File: src/rtl/pe_dot_sequencer.sv
// Sequencer for a dot-product processing element: fetches operand pairs from a buffer,
// streams them into the PE, captures the PE result and offers it on a valid/ready handshake.
module pe_dot_sequencer #(
    parameter int DATA_W  = 8,
    parameter int ACC_W   = 16,
    parameter int MAX_LEN = 16,
    localparam int LEN_W  = $clog2(MAX_LEN + 1),
    localparam int ADDR_W = $clog2(MAX_LEN)
) (
    input  logic              clk,
    input  logic              i_reset,
    input  logic              i_start,
    input  logic [LEN_W-1:0]  i_len,
    input  logic              i_abort,
    output logic              o_rd_en,
    output logic [ADDR_W-1:0] o_rd_addr,
    input  logic [DATA_W-1:0] i_a_data,
    input  logic [DATA_W-1:0] i_b_data,
    output logic [DATA_W-1:0] o_pe_a,
    output logic [DATA_W-1:0] o_pe_b,
    output logic              o_pe_enable,
    output logic              o_pe_clear,
    input  logic [ACC_W-1:0]  i_pe_result,
    input  logic              i_pe_overflow,
    output logic [ACC_W-1:0]  o_result,
    output logic              o_overflow,
    output logic              o_valid,
    input  logic              i_ready,
    output logic              o_busy
);

    typedef enum logic [2:0] {
        ST_IDLE   = 3'd0,
        ST_CLEAR  = 3'd1,
        ST_STREAM = 3'd2,
        ST_DRAIN  = 3'd3,
        ST_DONE   = 3'd4
    } state_t;

    state_t             state_r, state_s;
    logic [LEN_W-1:0]   len_r, len_s, k_r, k_s, len_clamp_s;
    logic               rd_en_r, rd_en_s, pe_enable_r, pe_enable_s;
    logic               pe_clear_r, pe_clear_s, valid_r, valid_s, busy_r;
    logic               overflow_r, overflow_s;
    logic [ADDR_W-1:0]  rd_addr_r, rd_addr_s;
    logic [ACC_W-1:0]   result_r, result_s;

    assign len_clamp_s = (i_len > LEN_W'(MAX_LEN)) ? LEN_W'(MAX_LEN) : i_len;

    // Next-state logic; control outputs are computed for the upcoming state and registered.
    always_comb begin
        state_s     = state_r;
        len_s       = len_r;
        k_s         = k_r;
        rd_en_s     = 1'b0;
        rd_addr_s   = '0;
        pe_enable_s = 1'b0;
        pe_clear_s  = 1'b0;
        valid_s     = 1'b0;
        result_s    = result_r;
        overflow_s  = overflow_r;
        case (state_r)
            ST_IDLE: begin
                if (i_start) begin
                    state_s    = ST_CLEAR;
                    len_s      = len_clamp_s;
                    pe_clear_s = 1'b1;
                    rd_en_s    = (len_clamp_s != LEN_W'(0));
                end else begin
                    state_s = ST_IDLE;
                end
            end
            ST_CLEAR: begin
                if (i_abort) begin
                    state_s    = ST_IDLE;
                    pe_clear_s = 1'b1;
                end else if (len_r != LEN_W'(0)) begin
                    state_s     = ST_STREAM;
                    k_s         = LEN_W'(0);
                    pe_enable_s = 1'b1;
                    rd_en_s     = (len_r > LEN_W'(1));
                    rd_addr_s   = (len_r > LEN_W'(1)) ? ADDR_W'(1) : ADDR_W'(0);
                end else begin
                    state_s = ST_DRAIN;
                end
            end
            ST_STREAM: begin
                if (i_abort) begin
                    state_s    = ST_IDLE;
                    pe_clear_s = 1'b1;
                end else if (k_r == len_r - LEN_W'(1)) begin
                    state_s = ST_DRAIN;
                end else begin
                    k_s         = k_r + LEN_W'(1);
                    pe_enable_s = 1'b1;
                    // Prefetch one element ahead of the element entering the PE.
                    if ((k_r + LEN_W'(2)) < len_r) begin
                        rd_en_s   = 1'b1;
                        rd_addr_s = ADDR_W'(k_r + LEN_W'(2));
                    end else begin
                        rd_en_s = 1'b0;
                    end
                end
            end
            ST_DRAIN: begin
                if (i_abort) begin
                    state_s    = ST_IDLE;
                    pe_clear_s = 1'b1;
                end else begin
                    state_s    = ST_DONE;
                    valid_s    = 1'b1;
                    result_s   = i_pe_result;
                    overflow_s = i_pe_overflow;
                end
            end
            ST_DONE: begin
                if (i_abort) begin
                    state_s    = ST_IDLE;
                    pe_clear_s = 1'b1;
                end else if (i_ready) begin
                    state_s = ST_IDLE;
                end else begin
                    valid_s = 1'b1;
                end
            end
            default: begin
                state_s = ST_IDLE;
            end
        endcase
    end

    // State and registered outputs.
    always_ff @(posedge clk or posedge i_reset) begin
        if (i_reset) begin
            state_r     <= ST_IDLE;
            len_r       <= '0;
            k_r         <= '0;
            rd_en_r     <= 1'b0;
            rd_addr_r   <= '0;
            pe_enable_r <= 1'b0;
            pe_clear_r  <= 1'b0;
            valid_r     <= 1'b0;
            busy_r      <= 1'b0;
            result_r    <= '0;
            overflow_r  <= 1'b0;
        end else begin
            state_r     <= state_s;
            len_r       <= len_s;
            k_r         <= k_s;
            rd_en_r     <= rd_en_s;
            rd_addr_r   <= rd_addr_s;
            pe_enable_r <= pe_enable_s;
            pe_clear_r  <= pe_clear_s;
            valid_r     <= valid_s;
            busy_r      <= (state_s != ST_IDLE);
            result_r    <= result_s;
            overflow_r  <= overflow_s;
        end
    end

    // Buffer data arrives in the cycle it is consumed, so operands bypass the registers.
    assign o_pe_a      = pe_enable_r ? i_a_data : '0;
    assign o_pe_b      = pe_enable_r ? i_b_data : '0;
    assign o_rd_en     = rd_en_r;
    assign o_rd_addr   = rd_addr_r;
    assign o_pe_enable = pe_enable_r;
    assign o_pe_clear  = pe_clear_r;
    assign o_valid     = valid_r;
    assign o_busy      = busy_r;
    assign o_result    = result_r;
    assign o_overflow  = overflow_r;

endmodule

File: config.mk
export PLATFORM = ihp-sg13g2
export DESIGN_NAME = pe_dot_sequencer
export DESIGN_NICKNAME = d
export VERILOG_FILES = /design/src/rtl/pe_dot_sequencer.sv
export SDC_FILE = /design/constraint.sdc
export NUM_CORES = 1
export LEC_CHECK = 0
export ABC_CLOCK_PERIOD_IN_PS = 1300
export BUFFER_PORTS_ARGS = -buffer_cell sg13g2_buf_2
export CORE_MARGIN = 35
export CORE_UTILIZATION = 40
export CTS_BUF_LIST = sg13g2_buf_8 sg13g2_buf_16
export DETAILED_ROUTE_END_ITERATION = 7
export GPL_ROUTABILITY_DRIVEN = 0
export MAX_ROUTING_LAYER = Metal4
export PLACE_DENSITY = 0.69
export SLEW_MARGIN = 10
export SYNTH_ARGS = -nofsm -noshare
export SYNTH_HDL_FRONTEND = slang
export SYNTH_SLANG_ARGS = --single-unit
File: constraint.sdc
create_clock -name clk -period 1.3 [get_ports clk]
set_clock_uncertainty 0.05 [all_clocks]
set_input_delay 0.195 -clock clk [delete_from_list [all_inputs] [get_ports clk]]
set_output_delay 0.195 -clock clk [all_outputs]
set_load 0.02 [all_outputs]
* Word level (Yosys, flattened, before mapping) *
Cells that the tools add are included.

storage, ports and cells
  output and inout bits = 42
  bits of input ports = 43
  logic and storage cells = 79
  flip-flop bits (word level) = 39

cells by class
  bitwise operators = 1
  add/subtract/negate cells = 3
  multiplexer cells = 43
  $lt $le $gt $ge = 3
  reduce and logical (&&, ||, !) cells = 9
  eq/ne operators = 9

operator list
  kind                   number
  $mux W5                5
  $mux W1                20
  $mux W8                2
  $mux W3                5
  $pmux W3 S5            1
  $mux W4                3
  $pmux W5 S2            1
  $reduce_bool A5 Y1     2
  $ne A2 B2 Y1 const B   4
  $pmux W4 S2            1
  $eq A3 B2 Y1 const B   2
  $pmux W1 S2            3
  $add A5 B1 Y5 const B  1
  $add A5 B2 Y5 const B  1
  $eq A5 B5 Y1           1
  $gt A5 B1 Y1 const B   1
  $gt A5 B5 Y1 const B   1
  $lt A5 B5 Y1           1
  $reduce_and A5 Y1      1
  $sub A5 B1 Y5 const B  1
  $reduce_and A2 Y1      2
  $reduce_or A4 Y1       1
  $eq A3 B1 Y1 const B   1
  $eq A3 B3 Y1 const B   1
  other kinds (6)        6

* Depth between registers and ports, before layout *
Gate-level depths: netlist of run 1.

  word-level depth = 6
  gate-level depth with buffers = 7

* Worst setup path before layout of run 1 *
No wires, ideal clock.

  kind = register to register
  from = register len_r[1]
  to = register k_r[2]
  setup time = 0.122 ns
  cell stages (with the launch flop) = 7
  buffers on the path = 0
  data arrival time = 1.007 ns
  required time = 1.128 ns
  setup slack = 0.121 ns
  path through = dfrbpq_1 -> nor4_1 -> xnor2_1 -> nor4_2 -> nor2_2 -> nand2_1 -> mux2_1

between the ends
  word-level cells in the longest chain between the ends = 4
  elaborated cells on any way between the ends = 6

RTL lines
  what                             RTL line  text
  start, declared                  41        logic [LEN_W-1:0] len_r, len_s, k_r, k_s, len_clamp_s;
  start signal, assigned           148       len_r <= len_s;
  $sub A5 B1 Y5                    91        end else if (k_r == len_r - LEN_W'(1)) begin
  $eq A5 B5 Y1                     91
  $ne A2 B2 Y1 (no line)           --
  $reduce_and A5 Y1 (no line) (*)  --
  end signal, assigned             149       k_r <= k_s;
  end, declared                    41

Every way passes the cells marked *; elsewhere a longest branch is shown, timed or not.
A chain may end at the register's enable or synchronous reset.

* Worst setup path in the final report of run 1 *
Ends and elaborated chain as after synthesis.

==> impl_metrics.json, run 1 <==
{
  "drv_cap": 0,
  "core_area_mm2": 0.00871,
  "ant_nets": 0,
  "leakage_nw": 272,
  "final_common_cell": "buf_2",
  "rows": 24,
  "syn_nets": 251,
  "hold_viol_final": 0,
  "max_freq_mhz": 807,
  "rr_worst_depth": 7,
  "max_slew.worst_pin.slew_ns": 0.258,
  "area_growth_pct": 30.9,
  "synth_cell_types": 31,
  "rr_endpoint": "k_r[2]$_DFFE_PP0P_",
  "grtUsageTotal": 0.0620,
  "die_w_um": 166,
  "drc": 0,
  "path_max_fanout": 8,
  "numCtsBuffers": 9,
  "yosys_warnings": 1,
  "wl_um": 9570,
  "synth_area_per_cell_um2": 17.7,
  "ys_ff_latch": 38,
  "grt_max_degree": 9,
  "viasPerCell": 5.64,
  "gr-total-overflow": 0,
  "vias": 1834,
  "fin_ws_ns": 0.0605,
  "antenna_found_initial": 0,
  "drt_iter0_markers": 91,
  "grt_first_pass_wirelength_um": 13600,
  "start_kind": "flip-flop",
  "root_buffer": "buf_8",
  "ys_seq_area_frac": 0.504,
  "hold_buffers": 0,
  "io_buffers": 84,
  "start_util": 0.424,
  "pre_cts_ws_ns": -0.0107,
  "vdd_ir_drop_max_uv": 5880,
  "grt_pass1_vias": 1862,
  "dpl.hpwl_um": 8050,
  "die_y_um": 166,
  "worstPathRequired_ns": 1.30,
  "drive_above_1_share": 0.360,
  "r2r-start": "len_r[1]$_DFFE_PP0P_",
  "timing.final.crit_share": 0.953,
  "final_cell_mix": "buf_2 (87), dfrbpq_1 (33), buf_1 (25), mux2_1 (19), and2_1 (19)",
  "placedCellCount": 311,
  "endpoint_kind": "flip-flop",
  "fin_nets": 368,
  "hp-class": "in -> reg",
  "placed_area_mm2": 0.00454,
  "cts_buffer_depth": 2,
  "htreeDepth": 3,
  "io_pins": 85,
  "netlist_instances": 208,
  "cts.sinks": 38,
  "fin_util": 0.555,
  "worstSetupStartpoint": "len_r[1]$_DFFE_PP0P_",
  "fill_cells": 491,
  "wire_per_inst_um": 29.4,
  "diodes": 0,
  "max_slew_margin": 0.897,
  "powerDensity_mw_per_mm2": 1110,
  "path_class": "reg -> reg",
  "critical_path_arrival_ns": 1.24,
  "clkSlewWorstSetupHoldPaths_ns": 0.03,
  "clk_latency_ns": 0.17,
  "dr.pass1.iters": 4,
  "outcome": "finished clean",
  "drv_fanout": 0,
  "slew_violations": 0,
  "setup_viol": 0,
  "cts_tree": "done",
  "reg2reg_slack_ns": 0.06,
  "timing.critical_path.to": "k_r[2]$_DFFE_PP0P_",
  "fin_area_mm2": 0.00483,
  "design.die.area_mm2": 0.0276,
  "synth_area_mm2": 0.00369,
  "tap_cells": 0,
  "stdcell_count": 325,
  "period_minus_slack_ns": 1.24
}
-- synthesized netlist by cell type --
cell | instances | area, um^2
a21o_1 | 3 | 38.1
a21oi_1 | 18 | 163
a221oi_1 | 3 | 43.5
a22oi_1 | 2 | 21.7
and2_1 | 19 | 172
buf_1 | 2 | 14.5
buf_16 | 1 | 45.4
buf_2 | 1 | 9.07
buf_4 | 2 | 29.0
buf_8 | 1 | 23.6
dfrbpq_1 | 38 | 1860
inv_1 | 8 | 43.5
inv_2 | 1 | 7.26
mux2_1 | 19 | 345
nand2_1 | 12 | 87.1
nand2_2 | 2 | 21.8
nand2b_1 | 9 | 81.6
nand3_1 | 4 | 36.3
nand3b_1 | 3 | 38.1
nor2_1 | 16 | 116
nor2_2 | 2 | 21.8
nor2b_1 | 4 | 36.3
nor2b_2 | 3 | 38.1
nor3_1 | 8 | 72.6
nor4_1 | 2 | 21.8
nor4_2 | 2 | 43.5
o21ai_1 | 12 | 109
or2_1 | 2 | 18.1
or4_1 | 1 | 14.5
xnor2_1 | 6 | 87.1
xor2_1 | 2 | 29.0
-- state kept, by name (all words and copies together) (netlist names) --
name	cells
o_rd_addr	4
o_result	16
k_r	5
o_pe_enable	1
o_rd_en	1
o_busy	1
state_r	3
o_overflow	1
o_pe_clear	1
len_r	5
-- critical path: stages, from the launching register on --
cell and delay, ns:
dfrbpq_2 0.23, nor4_2 0.17, xnor2_1 0.13, nor4_2 0.14, buf_2 0.14, nor2_2 0.05, nand2_1 0.05, mux2_1 0.16
-- metrics by stage --
stage / TNS (ns) / hold slack (ns) / total power [mW]
finish: 0 / 0.161 / 5.36
global route: -0.0192 / 0.161 / 5.64
CTS: 0 / 0.152 / 5.29
detailed placement: -0.0107 / 0.259 / 4.44
global placement: 0 / 0.259 / 4.41
floorplan: 0 / 0.206 / 3.80
-- cell families (layout without fill, tap and decap cells) --
| logic type | after synthesis | after routing | share of synthesized area |
|---|---|---|---|
| XOR/XNOR | 8 | 8 | 0.0315 |
| buffers and inverters | 16 | 133 | 0.0467 |
| flip-flops | 38 | 38 | 0.504 |
| multiplexers | 19 | 19 | 0.0934 |
| AND/OR/NAND/NOR | 89 | 89 | 0.222 |
| AO/OA/AOI/OAI | 38 | 38 | 0.102 |
-- layout make-up --
cell class	instances	area [um^2]	share of cell area
Multi-Input combinational cell	154	1690	0.350
Clock inverter	2	10.9	0.00225
Clock buffer	9	212	0.0440
Inverter	9	50.8	0.0105
Sequential cell	38	1870	0.387
Timing Repair Buffer	113	994	0.206
-- metal layers --
metal / vias to the layer above / global-route usage / routed length (um) / part of all wire
Metal2: 820 / 0.111 / 5270 / 0.55
Metal4: 0 / 0 / 140 / 0.015
Metal5: - / - / 0 / 0
Metal3: 34 / 0.0721 / 4160 / 0.43
Metal1: 980 / - / - / -
-- worst min path at each step --
stage | cells after the start | from | slack, ns | end
after floorplan | 1 | i_abort | 0.21 | state_r[2]$_DFF_PP0_
after global placement | 1 | o_result[3]$_DFFE_PP0P_ | 0.26 | o_result[3]$_DFFE_PP0P_
after detailed placement | 1 | o_result[2]$_DFFE_PP0P_ | 0.26 | o_result[2]$_DFFE_PP0P_
after CTS | 3 | i_len[0] | 0.15 | len_r[0]$_DFFE_PP0P_
after global routing | 2 | i_pe_result[11] | 0.16 | o_result[11]$_DFFE_PP0P_
final | 2 | i_abort | 0.16 | state_r[2]$_DFF_PP0_
-- where the power goes --
| group | switching (mW) | total, mW | internal, mW |
|---|---|---|---|
| clock | 0.303 | 0.815 | 0.512 |
| combinational | 1.11 | 2.03 | 0.914 |
| sequential | 0.252 | 2.51 | 2.26 |
-- timing repair --
item / in CTS / in global routing
setup endpoints to repair: 4 / 8
resized for setup: 0 / 11
pin swaps: 1 / 3
setup buffers: 2 / 1
(Power assumes the default switching activity.)
==> inputs of run 2 (changes only) <==
--- a/config.mk
+++ b/config.mk
@@ -14,6 +14,7 @@
 export GPL_ROUTABILITY_DRIVEN = 0
 export MAX_ROUTING_LAYER = Metal4
 export PLACE_DENSITY = 0.69
+export RECOVER_POWER = 25
 export SLEW_MARGIN = 10
 export SYNTH_ARGS = -nofsm -noshare
 export SYNTH_HDL_FRONTEND = slang
==> run 2 against run 1 <==
Final cell count unchanged. Sequential share of layout area increased by 0.20 points. Global-route usage unchanged. Non-clock buffer count unchanged. Clock power about the same. Critical path type unchanged. Power decreased by 0.76%. Maximum frequency about the same. Combinational power decreased by 2%.
==> impl_metrics.json, run 2 (same netlist as run 1, synthesis figures left out) <==
{
  "outcome": "finished clean",
  "fin_util": 0.552,
  "area_growth_pct": 30.2,
  "period_minus_slack_ns": 1.24,
  "drt_iter0_markers": 96,
  "rr_endpoint": "k_r[2]$_DFFE_PP0P_",
  "hold_end": "state_r[2]$_DFF_PP0_",
  "numCtsBuffers": 9,
  "rows": 24,
  "critical_path_arrival_ns": 1.24,
  "dr.pass1.iters": 4,
  "core_area_mm2": 0.00871,
  "fill_cells": 494,
  "die_w_um": 166,
  "antenna_found_initial": 0,
  "cts_tree": "done",
  "hold_viol_final": 0,
  "final_common_cell": "buf_2",
  "largest_register_ffs": 16,
  "max_slew_margin": 0.897,
  "multi_input_area_mm2": 0.00169,
  "timing.final.crit_share": 0.954,
  "root_buffer": "buf_8",
  "hold_ws_ns": 0.162,
  "placed_area_mm2": 0.00454,
  "ant_nets": 0,
  "setup_viol": 0,
  "grt_pass1_vias": 1862,
  "io_pins": 85,
  "grt_max_degree": 9,
  "cts.sinks": 38,
  "final_cell_mix": "buf_2 (73), buf_1 (39), dfrbpq_1 (33), mux2_1 (19), and2_1 (19)",
  "diodes": 0,
  "hold_buffers": 0,
  "design_power_total_mw": 5.32,
  "design.die.area_mm2": 0.0276,
  "viasPerCell": 5.63,
  "leakage_nw": 273,
  "dpl.hpwl_um": 8050,
  "rr_worst_depth": 7,
  "tns_ns": 0,
  "fin_area_mm2": 0.00480,
  "worstPathRequired_ns": 1.30,
  "grtUsageTotal": 0.0620,
  "io_buffers": 84,
  "vdd_ir_drop_max_uv": 5880,
  "reg2reg_slack_ns": 0.06,
  "regArea_mm2": 0.00187,
  "drv_fanout": 0,
  "wl_um": 9520,
  "clk_latency_ns": 0.17,
  "endpoint_kind": "flip-flop",
  "path_max_fanout": 8,
  "max_freq_mhz": 807,
  "worstSetupStartpoint": "len_r[1]$_DFFE_PP0P_",
  "gr-total-overflow": 0,
  "drc": 0,
  "path_class": "reg -> reg",
  "drv_cap": 0,
  "clkSlewWorstSetupHoldPaths_ns": 0.03,
  "max_slew.worst_pin.slew_ns": 0.258,
  "start_kind": "flip-flop",
  "hold_path_depth": 2,
  "r2r-start": "len_r[1]$_DFFE_PP0P_",
  "cts_buffer_depth": 2,
  "hp-class": "in -> reg",
  "tap_cells": 0,
  "powerDensity_mw_per_mm2": 1110,
  "vias": 1831,
  "start_util": 0.424,
  "htreeDepth": 3,
  "die_y_um": 166,
  "min-delay-start": "i_abort",
  "grt_first_pass_wirelength_um": 13600,
  "drive_above_1_share": 0.317,
  "fin_nets": 368,
  "wire_per_inst_um": 29.3,
  "slew_violations": 0
}
run 2: cell type report:
cell class | instances | area share
clock buffer | 9 | 0.0442
multi-input combinational | 154 | 0.352
sequential | 38 | 0.389
clock inverter | 2 | 0.00227
timing repair buffer | 113 | 0.202
inverter | 9 | 0.0106
run 2: layer usage:
| layer | GRT usage | routed length, um | part of all wire | vias to the layer above |
|---|---|---|---|---|
| Metal4 | 0 | 182 | 0.019 | 0 |
| Metal1 | - | - | - | 979 |
| Metal2 | 0.111 | 5210 | 0.55 | 814 |
| Metal3 | 0.0721 | 4130 | 0.43 | 38 |
| Metal5 | - | 0 | 0 | - |
run 2: worst max-delay path: stages (launching register included):
cell	delay (ns)
dfrbpq_2	0.23
nor4_2	0.17
xnor2_1	0.13
nor4_2	0.14
buf_2	0.14
nor2_2	0.05
nand2_1	0.05
mux2_1	0.16
run 2: timing repair:
action / in CTS / in global routing
endpoints found under the setup margin: 4 / 8
setup buffers: 2 / 1
resized for setup: 0 / 11
cloned: 0 / 0
pin swaps: 1 / 3
run 2: how the worst max path moves through the flow:
stage	to	cells after the start
finish	k_r[2]$_DFFE_PP0P_	7
global route	k_r[2]$_DFFE_PP0P_	7
CTS	k_r[1]$_DFFE_PP0P_	7
detailed placement	k_r[3]$_DFFE_PP0P_	6
global placement	k_r[2]$_DFFE_PP0P_	6
floorplan	k_r[2]$_DFFE_PP0P_	6
run 2: power breakdown:
group          internal, mW  switching [mW]
registers              2.26           0.248
logic                 0.878            1.11
clock network         0.512           0.301
total                  3.65            1.66
run 2: metrics by stage:
stage	worst slack [ns]	instances
floorplan	0.121	208
detailed placement	-0.0107	311
global route	-0.00964	325
CTS	0.0475	324
global placement	0.0497	310
finish	0.0604	325
